--- config.mk ---
export PLATFORM = ihp-sg13g2
export DESIGN_NAME = spi_frame_ctrl
export DESIGN_NICKNAME = d
export VERILOG_FILES = /design/src/rtl/spi_ctrl_pkg.sv /design/src/rtl/spi_frame_ctrl_pulse_timer.sv /design/src/rtl/spi_frame_ctrl.sv
export SDC_FILE = /design/constraint.sdc
export NUM_CORES = 1
export LEC_CHECK = 0
export BUFFER_PORTS_ARGS = -buffer_cell sg13g2_buf_2
export CAP_MARGIN = 20
export CORE_ASPECT_RATIO = 0.5
export CORE_UTILIZATION = 35
export DETAILED_ROUTE_END_ITERATION = 12
export GPL_TIMING_DRIVEN = 0
export PLACE_DENSITY = 0.64
export SYNTH_ARGS = -nofsm -noshare
export SYNTH_HDL_FRONTEND = slang
export SYNTH_SLANG_ARGS = --single-unit
--- constraint.sdc ---
create_clock -name clk_12mhz -period 1.39 [get_ports clk_12mhz]
set_input_delay 0.278 -clock clk_12mhz [delete_from_list [all_inputs] [get_ports clk_12mhz]]
set_output_delay 0.278 -clock clk_12mhz [all_outputs]
set_load 0.005 [all_outputs]
--- src/rtl/spi_ctrl_pkg.sv ---
// ============================================================================
// spi_ctrl_pkg : shared codes, state encoding and address helper for spi_frame_ctrl
// Revision     : 1.0
// ============================================================================
`default_nettype none

package spi_ctrl_pkg;

    localparam logic [7:0] CMD_WRITE   = 8'h01;
    localparam logic [7:0] CMD_READ    = 8'h02;
    localparam logic [7:0] CMD_SELECT  = 8'h03;

    localparam logic [7:0] STATUS_ADDR = 8'h00;

    typedef enum logic [1:0] {
        DEV_NONE  = 2'd0,
        DEV_COMP1 = 2'd1,
        DEV_COMP2 = 2'd2,
        DEV_RELAY = 2'd3
    } dev_e;

    typedef enum logic [2:0] {
        ST_IDLE    = 3'd0,
        ST_CMD     = 3'd1,
        ST_ARG     = 3'd2,
        ST_EXEC    = 3'd3,
        ST_HOLD    = 3'd4,
        ST_PASS    = 3'd5,
        ST_RLY_RST = 3'd6
    } state_e;

    // True when addr names one of the writable select registers (1..num_regs).
    function automatic logic reg_addr_ok(input logic [7:0] addr, input int unsigned num_regs);
        return (addr != STATUS_ADDR) && (32'(addr) <= num_regs);
    endfunction

endpackage

`default_nettype wire

--- src/rtl/spi_frame_ctrl_pulse_timer.sv ---
// ============================================================================
// pulse_timer : loadable down-counter; done_o is high once the count reaches 0
// Revision    : 1.0
// ============================================================================
`default_nettype none

module pulse_timer #(
    parameter int CYCLES = 48
) (
    input  logic clk_i,
    input  logic rst_ni,
    input  logic load_i,
    input  logic en_i,
    output logic done_o
);

    localparam int W = (CYCLES > 1) ? $clog2(CYCLES) : 1;

    logic [W-1:0] cnt_q;

    // Loading CYCLES-1 makes the owner's output high for exactly CYCLES clocks.
    always_ff @(posedge clk_i) begin
        if (!rst_ni) begin
            cnt_q <= '0;
        end else if (load_i) begin
            cnt_q <= W'(CYCLES - 1);
        end else if (en_i && (cnt_q != '0)) begin
            cnt_q <= cnt_q - W'(1);
        end
    end

    assign done_o = (cnt_q == '0);

endmodule

`default_nettype wire

--- src/rtl/spi_frame_ctrl.sv ---
// ============================================================================
// spi_frame_ctrl : decodes two-byte host frames, owns select registers,
//                  read-back staging, device chip selects and relay reset pulse
// Revision       : 1.0
// ============================================================================
`default_nettype none

module spi_frame_ctrl
    import spi_ctrl_pkg::*;
#(
    parameter int RLY_RST_CYCLES = 48,
    parameter int NUM_REGS       = 5
) (
    input  logic       clk_12mhz,
    input  logic       rst,
    input  logic       cs_active,
    input  logic       rx_valid,
    input  logic [7:0] rx_byte,
    output logic [7:0] tx_byte,
    output logic       tx_load,
    output logic [3:0] input_sel,
    output logic [3:0] mu_sel,
    output logic [3:0] avk_sel,
    output logic [3:0] fil1_sel,
    output logic [3:0] fil2_sel,
    output logic       comp1_cs,
    output logic       comp2_cs,
    output logic       relay_cs,
    output logic       pass_en,
    output logic       relay_reset,
    output logic       err
);

    localparam int REG_DEPTH = (NUM_REGS > 5) ? NUM_REGS : 5;

    state_e     state_q;
    dev_e       dev_pend_q;
    logic       cs_prev_q;
    logic [7:0] cmd_q;
    logic [7:0] arg_q;
    logic [7:0] tx_byte_q;
    logic       tx_load_q;
    logic       pass_en_q;
    logic       relay_reset_q;
    logic       err_q;
    logic [3:0] regs_q [1:REG_DEPTH];

    logic       cs_rise;
    logic       wr_ok_d;
    logic       rd_hit_d;
    logic [7:0] rd_byte_d;
    logic       timer_load;
    logic       timer_done;

    assign cs_rise = cs_active && !cs_prev_q;
    assign wr_ok_d = reg_addr_ok({4'b0, arg_q[7:4]}, NUM_REGS);

    always_comb begin
        rd_byte_d = 8'hFF;
        rd_hit_d  = 1'b0;
        if (arg_q == STATUS_ADDR) begin
            rd_byte_d = {7'b0, err_q};
            rd_hit_d  = 1'b1;
        end
        for (int i = 1; i <= NUM_REGS; i++) begin
            if (arg_q == 8'(i)) begin
                rd_byte_d = {4'b0, regs_q[i]};
                rd_hit_d  = 1'b1;
            end
        end
    end

    assign timer_load = (state_q == ST_PASS) && !cs_active && (dev_pend_q == DEV_RELAY);

    pulse_timer #(
        .CYCLES (RLY_RST_CYCLES)
    ) u_rly_timer (
        .clk_i  (clk_12mhz),
        .rst_ni (rst),
        .load_i (timer_load),
        .en_i   (state_q == ST_RLY_RST),
        .done_o (timer_done)
    );

    always_ff @(posedge clk_12mhz) begin
        if (!rst) begin
            state_q       <= ST_IDLE;
            dev_pend_q    <= DEV_NONE;
            // A frame already open when reset releases is not a fresh frame.
            cs_prev_q     <= 1'b1;
            cmd_q         <= 8'h00;
            arg_q         <= 8'h00;
            tx_byte_q     <= 8'h00;
            tx_load_q     <= 1'b0;
            pass_en_q     <= 1'b0;
            relay_reset_q <= 1'b0;
            err_q         <= 1'b0;
            for (int i = 1; i <= REG_DEPTH; i++) begin
                regs_q[i] <= 4'h0;
            end
        end else begin
            cs_prev_q <= cs_active;
            tx_load_q <= 1'b0;
            case (state_q)
                ST_IDLE: begin
                    if (cs_rise) begin
                        if (dev_pend_q != DEV_NONE) begin
                            state_q   <= ST_PASS;
                            pass_en_q <= 1'b1;
                        end else begin
                            state_q <= ST_CMD;
                        end
                    end
                end
                ST_CMD: begin
                    if (!cs_active) begin
                        state_q <= ST_IDLE;
                        err_q   <= 1'b1;
                    end else if (rx_valid) begin
                        cmd_q   <= rx_byte;
                        state_q <= ST_ARG;
                    end
                end
                ST_ARG: begin
                    if (!cs_active) begin
                        state_q <= ST_IDLE;
                        err_q   <= 1'b1;
                    end else if (rx_valid) begin
                        arg_q   <= rx_byte;
                        state_q <= ST_EXEC;
                    end
                end
                ST_EXEC: begin
                    state_q <= ST_HOLD;
                    case (cmd_q)
                        CMD_WRITE: begin
                            if (wr_ok_d) begin
                                for (int i = 1; i <= NUM_REGS; i++) begin
                                    if (arg_q[7:4] == 4'(i)) begin
                                        regs_q[i] <= arg_q[3:0];
                                    end
                                end
                            end else begin
                                err_q <= 1'b1;
                            end
                        end
                        CMD_READ: begin
                            tx_load_q <= 1'b1;
                            tx_byte_q <= rd_byte_d;
                            if (arg_q == STATUS_ADDR) begin
                                err_q <= 1'b0;
                            end else if (!rd_hit_d) begin
                                err_q <= 1'b1;
                            end
                        end
                        CMD_SELECT: begin
                            if ((arg_q >= 8'd1) && (arg_q <= 8'd3)) begin
                                dev_pend_q <= dev_e'(arg_q[1:0]);
                            end else begin
                                err_q <= 1'b1;
                            end
                        end
                        default: err_q <= 1'b1;
                    endcase
                end
                ST_HOLD: begin
                    if (!cs_active) begin
                        state_q <= ST_IDLE;
                    end
                end
                ST_PASS: begin
                    if (!cs_active) begin
                        dev_pend_q <= DEV_NONE;
                        pass_en_q  <= 1'b0;
                        if (dev_pend_q == DEV_RELAY) begin
                            state_q       <= ST_RLY_RST;
                            relay_reset_q <= 1'b1;
                        end else begin
                            state_q <= ST_IDLE;
                        end
                    end
                end
                ST_RLY_RST: begin
                    if (timer_done) begin
                        relay_reset_q <= 1'b0;
                        state_q       <= ST_IDLE;
                    end
                end
                default: state_q <= ST_IDLE;
            endcase
        end
    end

    // Chip selects follow the host CS directly so the device sees the host's exact frame edges.
    assign comp1_cs = !((state_q == ST_PASS) && (dev_pend_q == DEV_COMP1) && cs_active);
    assign comp2_cs = !((state_q == ST_PASS) && (dev_pend_q == DEV_COMP2) && cs_active);
    assign relay_cs = !((state_q == ST_PASS) && (dev_pend_q == DEV_RELAY) && cs_active);

    assign tx_byte     = tx_byte_q;
    assign tx_load     = tx_load_q;
    assign pass_en     = pass_en_q;
    assign relay_reset = relay_reset_q;
    assign err         = err_q;
    assign input_sel   = regs_q[1];
    assign mu_sel      = regs_q[2];
    assign avk_sel     = regs_q[3];
    assign fil1_sel    = regs_q[4];
    assign fil2_sel    = regs_q[5];

endmodule

`default_nettype wire

==> results of run 1 <==
[power by group]
group / internal (mW) / switching [mW]
sequential: 2.27 / 0.0262
clock: 1.73 / 0.639
combinational: 0.151 / 0.188
total: 4.16 / 0.854
[cell usage in the layout, fill, tap and decap left out, drive strengths merged]
master,count
nand3b,4
nand4,4
dfrbpq,57
nor2b,8
xor2,3
inv,12
nor4,9
and4,1
nand3,6
a21oi,30
a221oi,2
or2,3
tiehi,57
nor3,7
mux4,1
nand2,71
a21o,1
mux2,11
and2,8
o21ai,38
nor2,25
a22oi,7
or3,1
nand2b,24
buf,101
[registers in the layout, indices dropped and copies added (netlist names)]
signal	count
pass_en	1
regs_q	20
cmd_q	8
tx_load	1
u_rly_timer.cnt_q	6
relay_reset	1
state_q	3
dev_pend_q	2
tx_byte	5
cs_prev_q	1
err	1
arg_q	8
[metrics by stage]
| stage | setup WS, ps | util | instance area [um^2] |
|---|---|---|---|
| 6_report | 60.6 | 0.477 | 7340 |
| 5_1_grt | -15.5 | 0.477 | 7340 |
| 4_1_cts | 0.905 | 0.475 | 7310 |
| 3_5_place_dp | -359 | 0.419 | 6450 |
| 3_3_place_gp | -118 | 0.412 | 6340 |
| 2_1_floorplan | 153 | - | 5940 |
[metal layers]
| layer | GRT usage | vias to the layer above | wire length, um |
|---|---|---|---|
| Metal5 | 0 | - | 0 |
| Metal4 | 0 | 0 | 123 |
| Metal3 | 0.105 | 27 | 5140 |
| Metal2 | 0.141 | 1204 | 6160 |
| Metal1 | - | 1460 | - |
[worst reg2reg max path, stage delays in order (launching register included)]
cell and delay (ps):
dfrbpq_1 180, nor4_2 190, nand2_1 210, nor2_1 300, and2_1 220, a221oi_1 100
[worst paths after layout]
check | startpoint | end | slack [ps] | cells after the start
worst max-delay path | state_q[2]$_SDFFE_PN0P_ | comp2_cs | 60 | 6
worst min-delay path | rx_byte[4] | cmd_q[4]$_SDFFE_PN0P_ | 170 | 3
worst max register to register | cmd_q[7]$_SDFFE_PN0P_ | err$_SDFFE_PN0P_ | 70 | 5
worst min register to register | cmd_q[5]$_SDFFE_PN0P_ | cmd_q[5]$_SDFFE_PN0P_ | 310 | 2
[kinds of logic (layout without fill, tap and decap cells)]
family,count (synthesis),count (layout)
simple gates,171,171
other cells,1,57
xor+xnor,3,3
compound gates,78,78
flops,57,57
mux,12,12
buf+inv,24,113
[layout make-up]
class / instances / area [um^2] / share of cell area
Buffer: 19 / 185 / 0.0252
Multi-Input combinational cell: 264 / 2530 / 0.344
Inverter: 5 / 27.2 / 0.00371
Tie cell: 57 / 414 / 0.0563
Clock inverter: 7 / 38.1 / 0.00519
Clock buffer: 17 / 749 / 0.102
Sequential cell: 57 / 2790 / 0.381
Timing Repair Buffer: 65 / 610 / 0.0830
[timing repair]
action / CTS / global route
setup endpoints to repair: 37 / 30
resized for setup: 6 / 3
pin swaps: 5 / 6
setup buffers: 4 / 2
==> summary.md, run 1 <==
| Metric | Value |
|---|---|
| CP max stage cell | dfrbpq_1 |
| RSZ-0062 raised after global routing | yes |
| Routability Congestion | 0.468 |
| Die Area | 0.0264 mm^2 |
| Commonest cells post-synth | 71 x nand2_1, 57 x dfrbpq_1, 38 x o21ai_1, 30 x a21oi_1, 25 x nor2_1 |
| Final Hold Viols | 0 |
| CTS Root Buffer Type | buf_8 |
| Final HPWL DP | 8.72 mm |
| Crit-path max FO | 8 |
| Chip height | 124 um |
| Pin count of the biggest net entering global routing | 17 |
| Pleak | 546 nW |
| Initial core utilization | 0.359 |
| Max-fanout violation count | 1 |
| Xor-xnor portion of the synthesized cell area | 0.00787 |
| #FFs+latches synth | 57 |
| Pins Over Slew Limit | 0 |
| Antenna violations before repair | 0 |
| Area grow syn2layout | 32.7% |
| Post-synthesis mux area share | 0.0430 |
| CTS Buffer Depth | 2 |
| Number of port buffers | 44 |
| Setup TNS | 0 ps |
| Post-synth top flop | dfrbpq_1 |
| Slew headroom | 0.837 |
| Status | complete, but fails checks |
| Post-synthesis instance area | 0.00553 mm^2 |
| Setup Skew | 10.4 ps |
| Dominant cell by count in the synthesized netlist | nand2_1 |
| Worst-Margin Slew | 409 ps |
| CP top delay family | simple AND/OR/NAND/NOR gates |
| Max frequency | 0.752 GHz |
| Worst path required time | 1110 ps |
| Mean Syn Cell Area | 16.0 um^2 |
| Count of cell types in the netlist | 31 |
| Fin cells | 491 |
| Yosys top cell area share | 0.505 |
| DIE WIDTH | 213 um |
| Synth Warn # | 3 |
| Nets | 498 |
| First-pass GRT wire length | 17.7 mm |
| Final min period | 1330 ps |
| Endpoint type of the worst setup path | output pin |
| # diodes | 0 |
| Hold Path Class | input port to flop |
| Residual DRC count | 0 |
| Placeable Area | 0.0154 mm^2 |
| Num ports | 47 |
| Vias/cell | 5.48 |
| Overall Global Routing Usage | 0.0606 |
| Final ANT Viol Nets | 0 |
| Placed insts | 461 |
| Power, Total | 5.01 mW |
| Largest family of logic cells by synthesized area | simple AND/OR/NAND/NOR gates |
| CTS Sinks | 57 |
| Skew-Pair Late Insertion Delay | 300 ps |
| Vias | 2691 |
| Worst setup path class | flop to output pin |
| H-tree levels | 4 |
| First-pass detailed-route iteration total | 4 |
| Min Hold Slack | 169 ps |
| DRT Wirelength | 11.4 mm |
| Setup violation total in the final timing report | 0 |
| Share of layout cells above drive strength 1 | 0.163 |
| Grt total ovfl | 0 |
| CTS tree | done |
| Synth Instances | 346 |
| Worst path bufs/invs | 3 |
| Clk slew on worst S/H paths | 30 ps |
| Initial DRC count | 73 |
| Most used cell, CP | nand3b_1 |
| Drt wl/cell | 23.3 um |
| Arr. time, crit path | 1050 ps |
| PD cells | 683 mW/mm^2 |
| Crit share post-route | 0.956 |
| Peak supply drop | 18100 uV |
| Filler cells | 907 |
| Area leader, netlist | dfrbpq_1 |
| Critical path launch point type | flop |
| TritonCTS buffer count | 17 |
| Worst path cell trace | buf_4 > buf_8 > nand3b_1 > nor2_2 > nand3b_1 > buf_2 |
| Compound-cell area share of the yosys netlist | 0.133 |
| Vias in the first global route | 2766 |
| Cts hold-fix bufs | 0 |
| Maxcap violations | 0 |
| Crit path largest cell delay | 170 ps |
| FP Rows | 23 |
| Ranking of synthesized cells by area | dfrbpq_1 50%, nand2_1 9.3%, o21ai_1 6.2% |
| Simple-gate portion of the synthesized area | 0.272 |
| Seq/Total Area, Yosys | 0.505 |
| Failing checks | fanout limit |
| Tap cells | 0 |
No activity file was read; power rests on OpenSTA's default activity.
==> run 2, diff against run 1 <==
- ABC_AREA: not set -> 1
==> run 2 against run 1 <==
The run still ends with fanout limit unresolved. Count of clock-buffer cells in the layout stayed put. Clock skew is 1.7 ps higher. Sequential cell count stayed put. Setup slack worse by 34 ps. Critical path type unchanged. Highest routed layer unchanged.
==> summary.md, run 2 <==
| Metric | Value |
|---|---|
| Status | complete, but fails checks |
| Failing checks | fanout limit |
| Hold path endpoint | cmd_q[5]$_SDFFE_PN0P_ |
| WL Metal3 | 5.21 mm (+1.2%) |
| Nets | 536 (+7.6%) |
| Post-synthesis instance area | 0.00541 mm^2 (-2.2%) |
| Placeable Area | 0.0146 mm^2 (-5.4%) |
| Critical path launch point type | flop |
| First-pass GRT wire length | 18.2 mm (+3.1%) |
| Num ports | 47 (unchanged) |
| CTS Sinks | 57 (unchanged) |
| Chip height | 123 um (-0.79%) |
| Residual DRC count | 0 (unchanged) |
| End of the worst register-to-register path | dev_pend_q[0]$_SDFFE_PN0P_ |
| DRT Wirelength | 11.4 mm (-0.19%) |
| Vias in the first global route | 2830 (+2.3%) |
| Ranking of synthesized cells by area | dfrbpq_1 52%, o21ai_1 8.5%, a21oi_1 7.0% |
| FP Rows | 22 (-4.3%) |
| Max frequency | 0.734 GHz (-2.5%) |
| Most frequent cells in the layout | 57 x tiehi, 54 x dfrbpq_1, 51 x o21ai_1 |
| Vias | 2747 (+2.1%) |
| Final Hold Viols | 0 (unchanged) |
| Pin count of the biggest net entering global routing | 17 (unchanged) |
| TritonCTS buffer count | 17 (unchanged) |
| Worst reg2reg path depth | 14 (+9) |
| Tap cells | 0 (unchanged) |
| Seq/Total Area, Yosys | 0.516 (+0.0113) |
| Clk slew on worst S/H paths | 30 ps (about the same) |
| Worst-Margin Slew | 246 ps (-163 ps) |
| Slew headroom | 0.902 (+0.0651) |
| Setup violation total in the final timing report | 0 (unchanged) |
| Flop2flop setup slack | 70 ps (about the same) |
| Pins Over Slew Limit | 0 (unchanged) |
| Setup Skew | 12.1 ps (+1.68 ps) |
| CTS tree | done |
| Die Area | 0.0259 mm^2 (-1.7%) |
| Yosys top cell area share | 0.516 (+0.0113) |
| # diodes | 0 (unchanged) |
| Drt wl/cell | 21.6 um (-7.4%) |
| First-pass detailed-route iteration total | 4 (unchanged) |
| Grt total ovfl | 0 (unchanged) |
| DIE WIDTH | 211 um (-0.92%) |
| Hold Path Cell Cnt | 3 (unchanged) |
| Skew-Pair Late Insertion Delay | 300 ps (about the same) |
| Vias/cell | 5.19 (-5.3%) |
| CTS Buffer Depth | 2 (unchanged) |
| Number of port buffers | 46 (+4.5%) |
| Metal4 wire len | 169 um (+37%) |
| Maxcap violations | 0 (unchanged) |
| Post-synth top flop | dfrbpq_1 |
| Routability Congestion | 0.472 (+0.88%) |
| Hold Path Class | input port to flop |
| Final min period | 1360 ps (+33.6 ps) |
| Worst path required time | 1110 ps (about the same) |
| Synth Instances | 372 (+7.5%) |
| Synth Warn # | 3 (unchanged) |
| Commonest non-fill, non-tap cell in the layout | tiehi |
| Pleak | 491 nW (-10%) |
| Commonest cells post-synth | 57 x dfrbpq_1, 51 x o21ai_1, 45 x nor2_1, 44 x nand2_1, 42 x a21oi_1 |
| Fin cells | 529 (+7.7%) |
| Highest routed metal layer | Metal4 |
| R2R Path Start | state_q[0]$_SDFFE_PN0P_ |
| Post-Route Utilization | 0.505 (+0.0280) |
| Register with the most flip-flops | regs_q |
| RSZ-0062 raised after global routing | yes |
| Peak supply drop | 10500 uV (-42%) |
| H-tree levels | 4 (unchanged) |
| Placed insts | 485 (+5.2%) |
| Mean Syn Cell Area | 14.5 um^2 (-9.0%) |
| Overall Global Routing Usage | 0.0620 (+0.00142) |
| Worst setup path class | flop to output pin |
| Dominant cell by count in the synthesized netlist | dfrbpq_1 |
| Area grow syn2layout | 35.9% |
| Crit-path max FO | 5 (-3) |
| Final HPWL DP | 8.68 mm (-0.44%) |
| PD cells | 735 mW/mm^2 (+7.7%) |
| #FFs+latches synth | 57 (unchanged) |
| Metal2 WL | 6.03 mm (-2.1%) |
| Arr. time, crit path | 1090 ps (+40 ps) |
| Endpoint type of the worst setup path | output pin |
| CTS Root Buffer Type | buf_8 |
| Final ANT Viol Nets | 0 (unchanged) |
| Largest register FFs | 20 (unchanged) |
| Count of cell types in the netlist | 24 (-23%) |
| Antenna violations before repair | 0 (unchanged) |
| Cts hold-fix bufs | 0 (unchanged) |
| Initial core utilization | 0.371 (+0.0121) |
| Crit share post-route | 0.981 (+0.0242) |
| Share of layout cells above drive strength 1 | 0.193 (+0.0299) |
| Initial DRC count | 89 (+22%) |
| Min-Delay Startpoint | rx_byte[5] |
| Biggest regs | regs_q: 20 flops, arg_q: 8 flops, cmd_q: 8 flops |
| Area leader, netlist | dfrbpq_1 |
| Max-fanout violation count | 1 (unchanged) |
-- run 2: cell types whose count changed in the layout (fill, tap and decap cells not counted), sizes merged, moves of 13 or more --
cell / change
inv: +36
nand2: -19
nand2b: -14
nand3: +27
nor2: +26
o21ai: +13
-- run 2: repair_timing --
action,in CTS,in global routing
setup endpoints to repair,21,19
setup buffers,11,12
pin swaps,2,6
resized for setup,6,13
endpoints found under the hold margin,0,0
-- run 2: per-stage QoR --
step | hold WS [ps] | setup slack [ps] | instance area [um^2] | power [mW] | setup TNS (ps)
final | 209 | 26.9 | 7360 | 5.40 | 0
after global routing | 208 | -53.3 | 7360 | 5.61 | -213
after CTS | 190 | 2.43 | 7220 | 5.41 | 0
after detailed placement | 281 | -47.1 | 6320 | 2.98 | -99.1
after global placement | 276 | 82.3 | 6240 | 2.97 | 0
after floorplan | 266 | 329 | 5820 | 2.82 | 0
-- run 2: layout make-up --
| cell class | instances | area [um^2] |
|---|---|---|
| Buffer | 14 | 103 |
| Sequential cell | 57 | 2800 |
| Fill cell | 872 | 7210 |
| Inverter | 41 | 243 |
| Clock inverter | 7 | 38.1 |
| Timing Repair Buffer | 78 | 738 |
| Multi-Input combinational cell | 258 | 2270 |
| Clock buffer | 17 | 749 |
| Tie cell | 57 | 414 |
-- run 2: how the worst max path moves through the flow --
| stage | cells past startpoint | start | slack, ps | end |
|---|---|---|---|---|
| after global placement | 7 | state_q[1]$_SDFFE_PN0P_ | 80 | err$_SDFFE_PN0P_ |
| after detailed placement | 9 | state_q[0]$_SDFFE_PN0P_ | -50 | err$_SDFFE_PN0P_ |
| after floorplan | 8 | state_q[2]$_SDFFE_PN0P_ | 330 | err$_SDFFE_PN0P_ |
| after global routing | 7 | state_q[0]$_SDFFE_PN0P_ | -50 | comp1_cs |
| final | 7 | state_q[0]$_SDFFE_PN0P_ | 30 | comp1_cs |
| after CTS | 14 | state_q[2]$_SDFFE_PN0P_ | 2 | dev_pend_q[0]$_SDFFE_PN0P_ |
-- run 2: where the power goes --
group | total (mW) | internal, mW | switching, mW
logic | 0.629 | 0.243 | 0.387
registers | 2.41 | 2.35 | 0.0576
clock network | 2.37 | 1.73 | 0.632
total | 5.40 | 4.33 | 1.08
-- run 2: worst max-delay path, stage by stage, from the launching register on --
cell	delay, ps
dfrbpq_2	200
buf_8	80
nand3_1	90
buf_4	110
buf_8	70
nor2_2	70
nand3_1	80
buf_2	90
-- run 2: logic make-up after synthesis --
group / Yosys count / share of synthesized area
AND/OR/NAND/NOR: 158 / 0.244
buffers and inverters: 56 / 0.0677
AO/OA/AOI/OAI: 99 / 0.168
flip-flops: 57 / 0.516
XOR/XNOR: 1 / 0.00268
other: 1 / 0.00134
-- run 2: routing by layer --
layer | vias to the layer above | track usage
Metal1 | 1539 | -
Metal4 | 0 | 0
Metal3 | 35 | 0.105
Metal5 | - | 0
Metal2 | 1173 | 0.148
==> run 3, diff against run 2 <==
- SETUP_SLACK_MARGIN: not set -> 0.15
==> run 3 against run 2 <==
The run ends with fanout limit, setup timing unresolved. Sequential power barely moved. Non-clock buffer count grew 15. Sequential cell count did not move. Setup slack lost 65 ps. Wire length rose by 3.0%. Die area is the same. Count of clock-buffer cells in the layout stayed put. Via count up 3.1%. Core utilization up 1.4 points. Clock skew is essentially flat. Sequential share of layout area is 1.1 points lower.
==> summary.md, run 3 (synthesis gave the netlist of run 2 again) <==
| Metric | Value |
|---|---|
| Initial core utilization | 0.371 (unchanged) |
| Failing checks | fanout limit, setup timing |
| Residual DRC count | 0 (unchanged) |
| Crit path largest cell delay | 180 ps (-20 ps) |
| Pins Over Slew Limit | 0 (unchanged) |
| Final ANT Viol Nets | 0 (unchanged) |
| Overall Global Routing Usage | 0.0633 (+0.00127) |
| Vias | 2832 (+3.1%) |
| Area grow syn2layout | 39.7% |
| Share of layout cells above drive strength 1 | 0.210 (+0.0167) |
| Worst setup path class | flop to flop |
| Setup violation total in the final timing report | 8 (+8) |
| Slew headroom | 0.902 (about the same) |
| Max-fanout violation count | 1 (unchanged) |
| Number of port buffers | 46 (unchanged) |
| Critical path launch point type | flop |
| Largest register FFs | 20 (unchanged) |
| Peak supply drop | 12600 uV (+20%) |
| Vias/cell | 5.21 (+0.25%) |
| Chip height | 123 um (unchanged) |
| Skew-Pair Late Insertion Delay | 300 ps (about the same) |
| CP max stage cell | dfrbpq_1 |
| Nets | 551 (+2.8%) |
| Final HPWL DP | 8.68 mm (unchanged) |
| PD cells | 732 mW/mm^2 (-0.35%) |
| Hold Path Class | input port to flop |
| Final Hold Viols | 0 (unchanged) |
| TritonCTS buffer count | 17 (unchanged) |
| DRT Wirelength | 11.7 mm (+3.0%) |
| Filler cells | 865 (-0.80%) |
| Max frequency | 0.700 GHz (-4.6%) |
| Num ports | 47 (unchanged) |
| Routability Congestion | 0.472 (unchanged) |
| Most frequent cells in the layout | 57 x tiehi, 55 x dfrbpq_1, 53 x buf_2 |
| Setup TNS | -178 ps (-178 ps) |
| Antenna violations before repair | 0 (unchanged) |
| Post-Place Setup Slack | -47.1 ps (unchanged) |
| H-tree levels | 4 (unchanged) |
| CTS Root Buffer Type | buf_8 |
| Worst path bufs/invs | 6 (+2) |
| First-pass GRT wire length | 18.6 mm (+2.1%) |
| DIE WIDTH | 211 um (unchanged) |
| Crit share post-route | 1.03 (+0.0469) |
| Drt wl/cell | 21.6 um (+0.14%) |
| Tap cells | 0 (unchanged) |
| Arr. time, crit path | 1600 ps (+510 ps) |
| Commonest non-fill, non-tap cell in the layout | tiehi |
| Setup ws final | -38.3 ps (-65.2 ps) |
| Status | complete, but fails checks |
| CTS tree | done |
| Die Area | 0.0259 mm^2 (unchanged) |
| Maxcap violations | 0 (unchanged) |
| Setup Skew | 12.0 ps (-0.0210 ps) |
| RSZ-0062 raised after global routing | yes |
| Final min period | 1430 ps (+65.2 ps) |
| # diodes | 0 (unchanged) |
| Grt total ovfl | 0 (unchanged) |
| Biggest regs | regs_q: 20 flops, arg_q: 8 flops, cmd_q: 8 flops |
| Endpoint type of the worst setup path | flop |
| Initial DRC count | 102 (+15%) |
| Clk slew on worst S/H paths | 30 ps (about the same) |
| CP top delay family | simple AND/OR/NAND/NOR gates |
| Vias in the first global route | 2893 (+2.2%) |
| Register with the most flip-flops | regs_q |
| FP Rows | 22 (unchanged) |
| Crit-path max FO | 6 (+1) |
| Worst path required time | 1560 ps (+450 ps) |
| Worst-Margin Slew | 245 ps (-0.511 ps) |
| Pin count of the biggest net entering global routing | 17 (unchanged) |
| First-pass detailed-route iteration total | 6 (+2) |
| CTS Sinks | 57 (unchanged) |
| Min Hold Slack | 212 ps (+2.75 ps) |
| Worst path cell trace | buf_8 > buf_16 > buf_1 > buf_16 > buf_1 > inv_1 > nor3_1 > nor2_1 > nor2_1 > nand2b_1 > nand2_1 > nor2_2 > nand2_1 > nand2_1 > nor2_1 |
| CTS Buffer Depth | 2 (unchanged) |
| Pleak | 479 nW (-2.4%) |
| Placeable Area | 0.0146 mm^2 (unchanged) |
[run 3: path summary, 6_finish.rpt]
path,from,to,slack [ps],cells past startpoint
max,state_q[0]$_SDFFE_PN0P_,state_q[0]$_SDFFE_PN0P_,-40,15
min,rx_byte[6],cmd_q[6]$_SDFFE_PN0P_,210,3
max reg2reg,state_q[0]$_SDFFE_PN0P_,state_q[0]$_SDFFE_PN0P_,-40,15
min reg2reg,cmd_q[7]$_SDFFE_PN0P_,cmd_q[7]$_SDFFE_PN0P_,290,2
[run 3: area by class of cell]
| class | instances | area, um^2 | area share |
|---|---|---|---|
| buffer | 15 | 134 | 0.0178 |
| clock buffer | 17 | 749 | 0.0991 |
| clock inverter | 7 | 38.1 | 0.00504 |
| inverter | 41 | 241 | 0.0319 |
| multi-input combinational | 258 | 2290 | 0.303 |
| sequential | 57 | 2800 | 0.370 |
| tie | 57 | 414 | 0.0547 |
| timing repair buffer | 92 | 900 | 0.119 |
[run 3: worst register-to-register path, stage by stage (launching register included)]
cell and delay, ps:
dfrbpq_1 180, buf_8 80, buf_16 60, buf_1 110
buf_16 100, buf_1 70, inv_1 30, nor3_1 140
nor2_1 100, nor2_1 100, nand2b_1 70, nand2_1 50
nor2_2 70, nand2_1 40, nand2_1 50, nor2_1 50
[run 3: layer usage]
metal   wire length [um]  up-vias  track usage
Metal2              6290     1219        0.152
Metal4               143        0            0
Metal1                 -     1566            -
Metal3              5310       47        0.106
Metal5                 0        -            0
[run 3: repair_timing]
| item | in CTS | in global routing |
|---|---|---|
| setup buffers | 22 | 13 |
| pin swaps | 7 | 12 |
| gates resized for setup | 14 | 19 |
| endpoints found under the hold margin | 0 | 0 |
| endpoints found under the setup margin | 48 | 55 |
| hold buffers | 0 | 0 |
[run 3: power by group]
| group | total [mW] | switching [mW] | internal, mW |
|---|---|---|---|
| combinational | 0.769 | 0.427 | 0.342 |
| clock | 2.37 | 0.632 | 1.73 |
| sequential | 2.40 | 0.0523 | 2.35 |
[run 3: through the flow]
stage	std cells	utilization	cell area (um^2)	power [mW]
2_1_floorplan	428	-	5820	2.82
3_3_place_gp	474	0.428	6240	2.97
3_5_place_dp	485	0.433	6320	2.98
4_1_cts	531	0.504	7350	5.47
5_1_grt	544	0.519	7560	5.74
6_report	544	0.519	7560	5.54
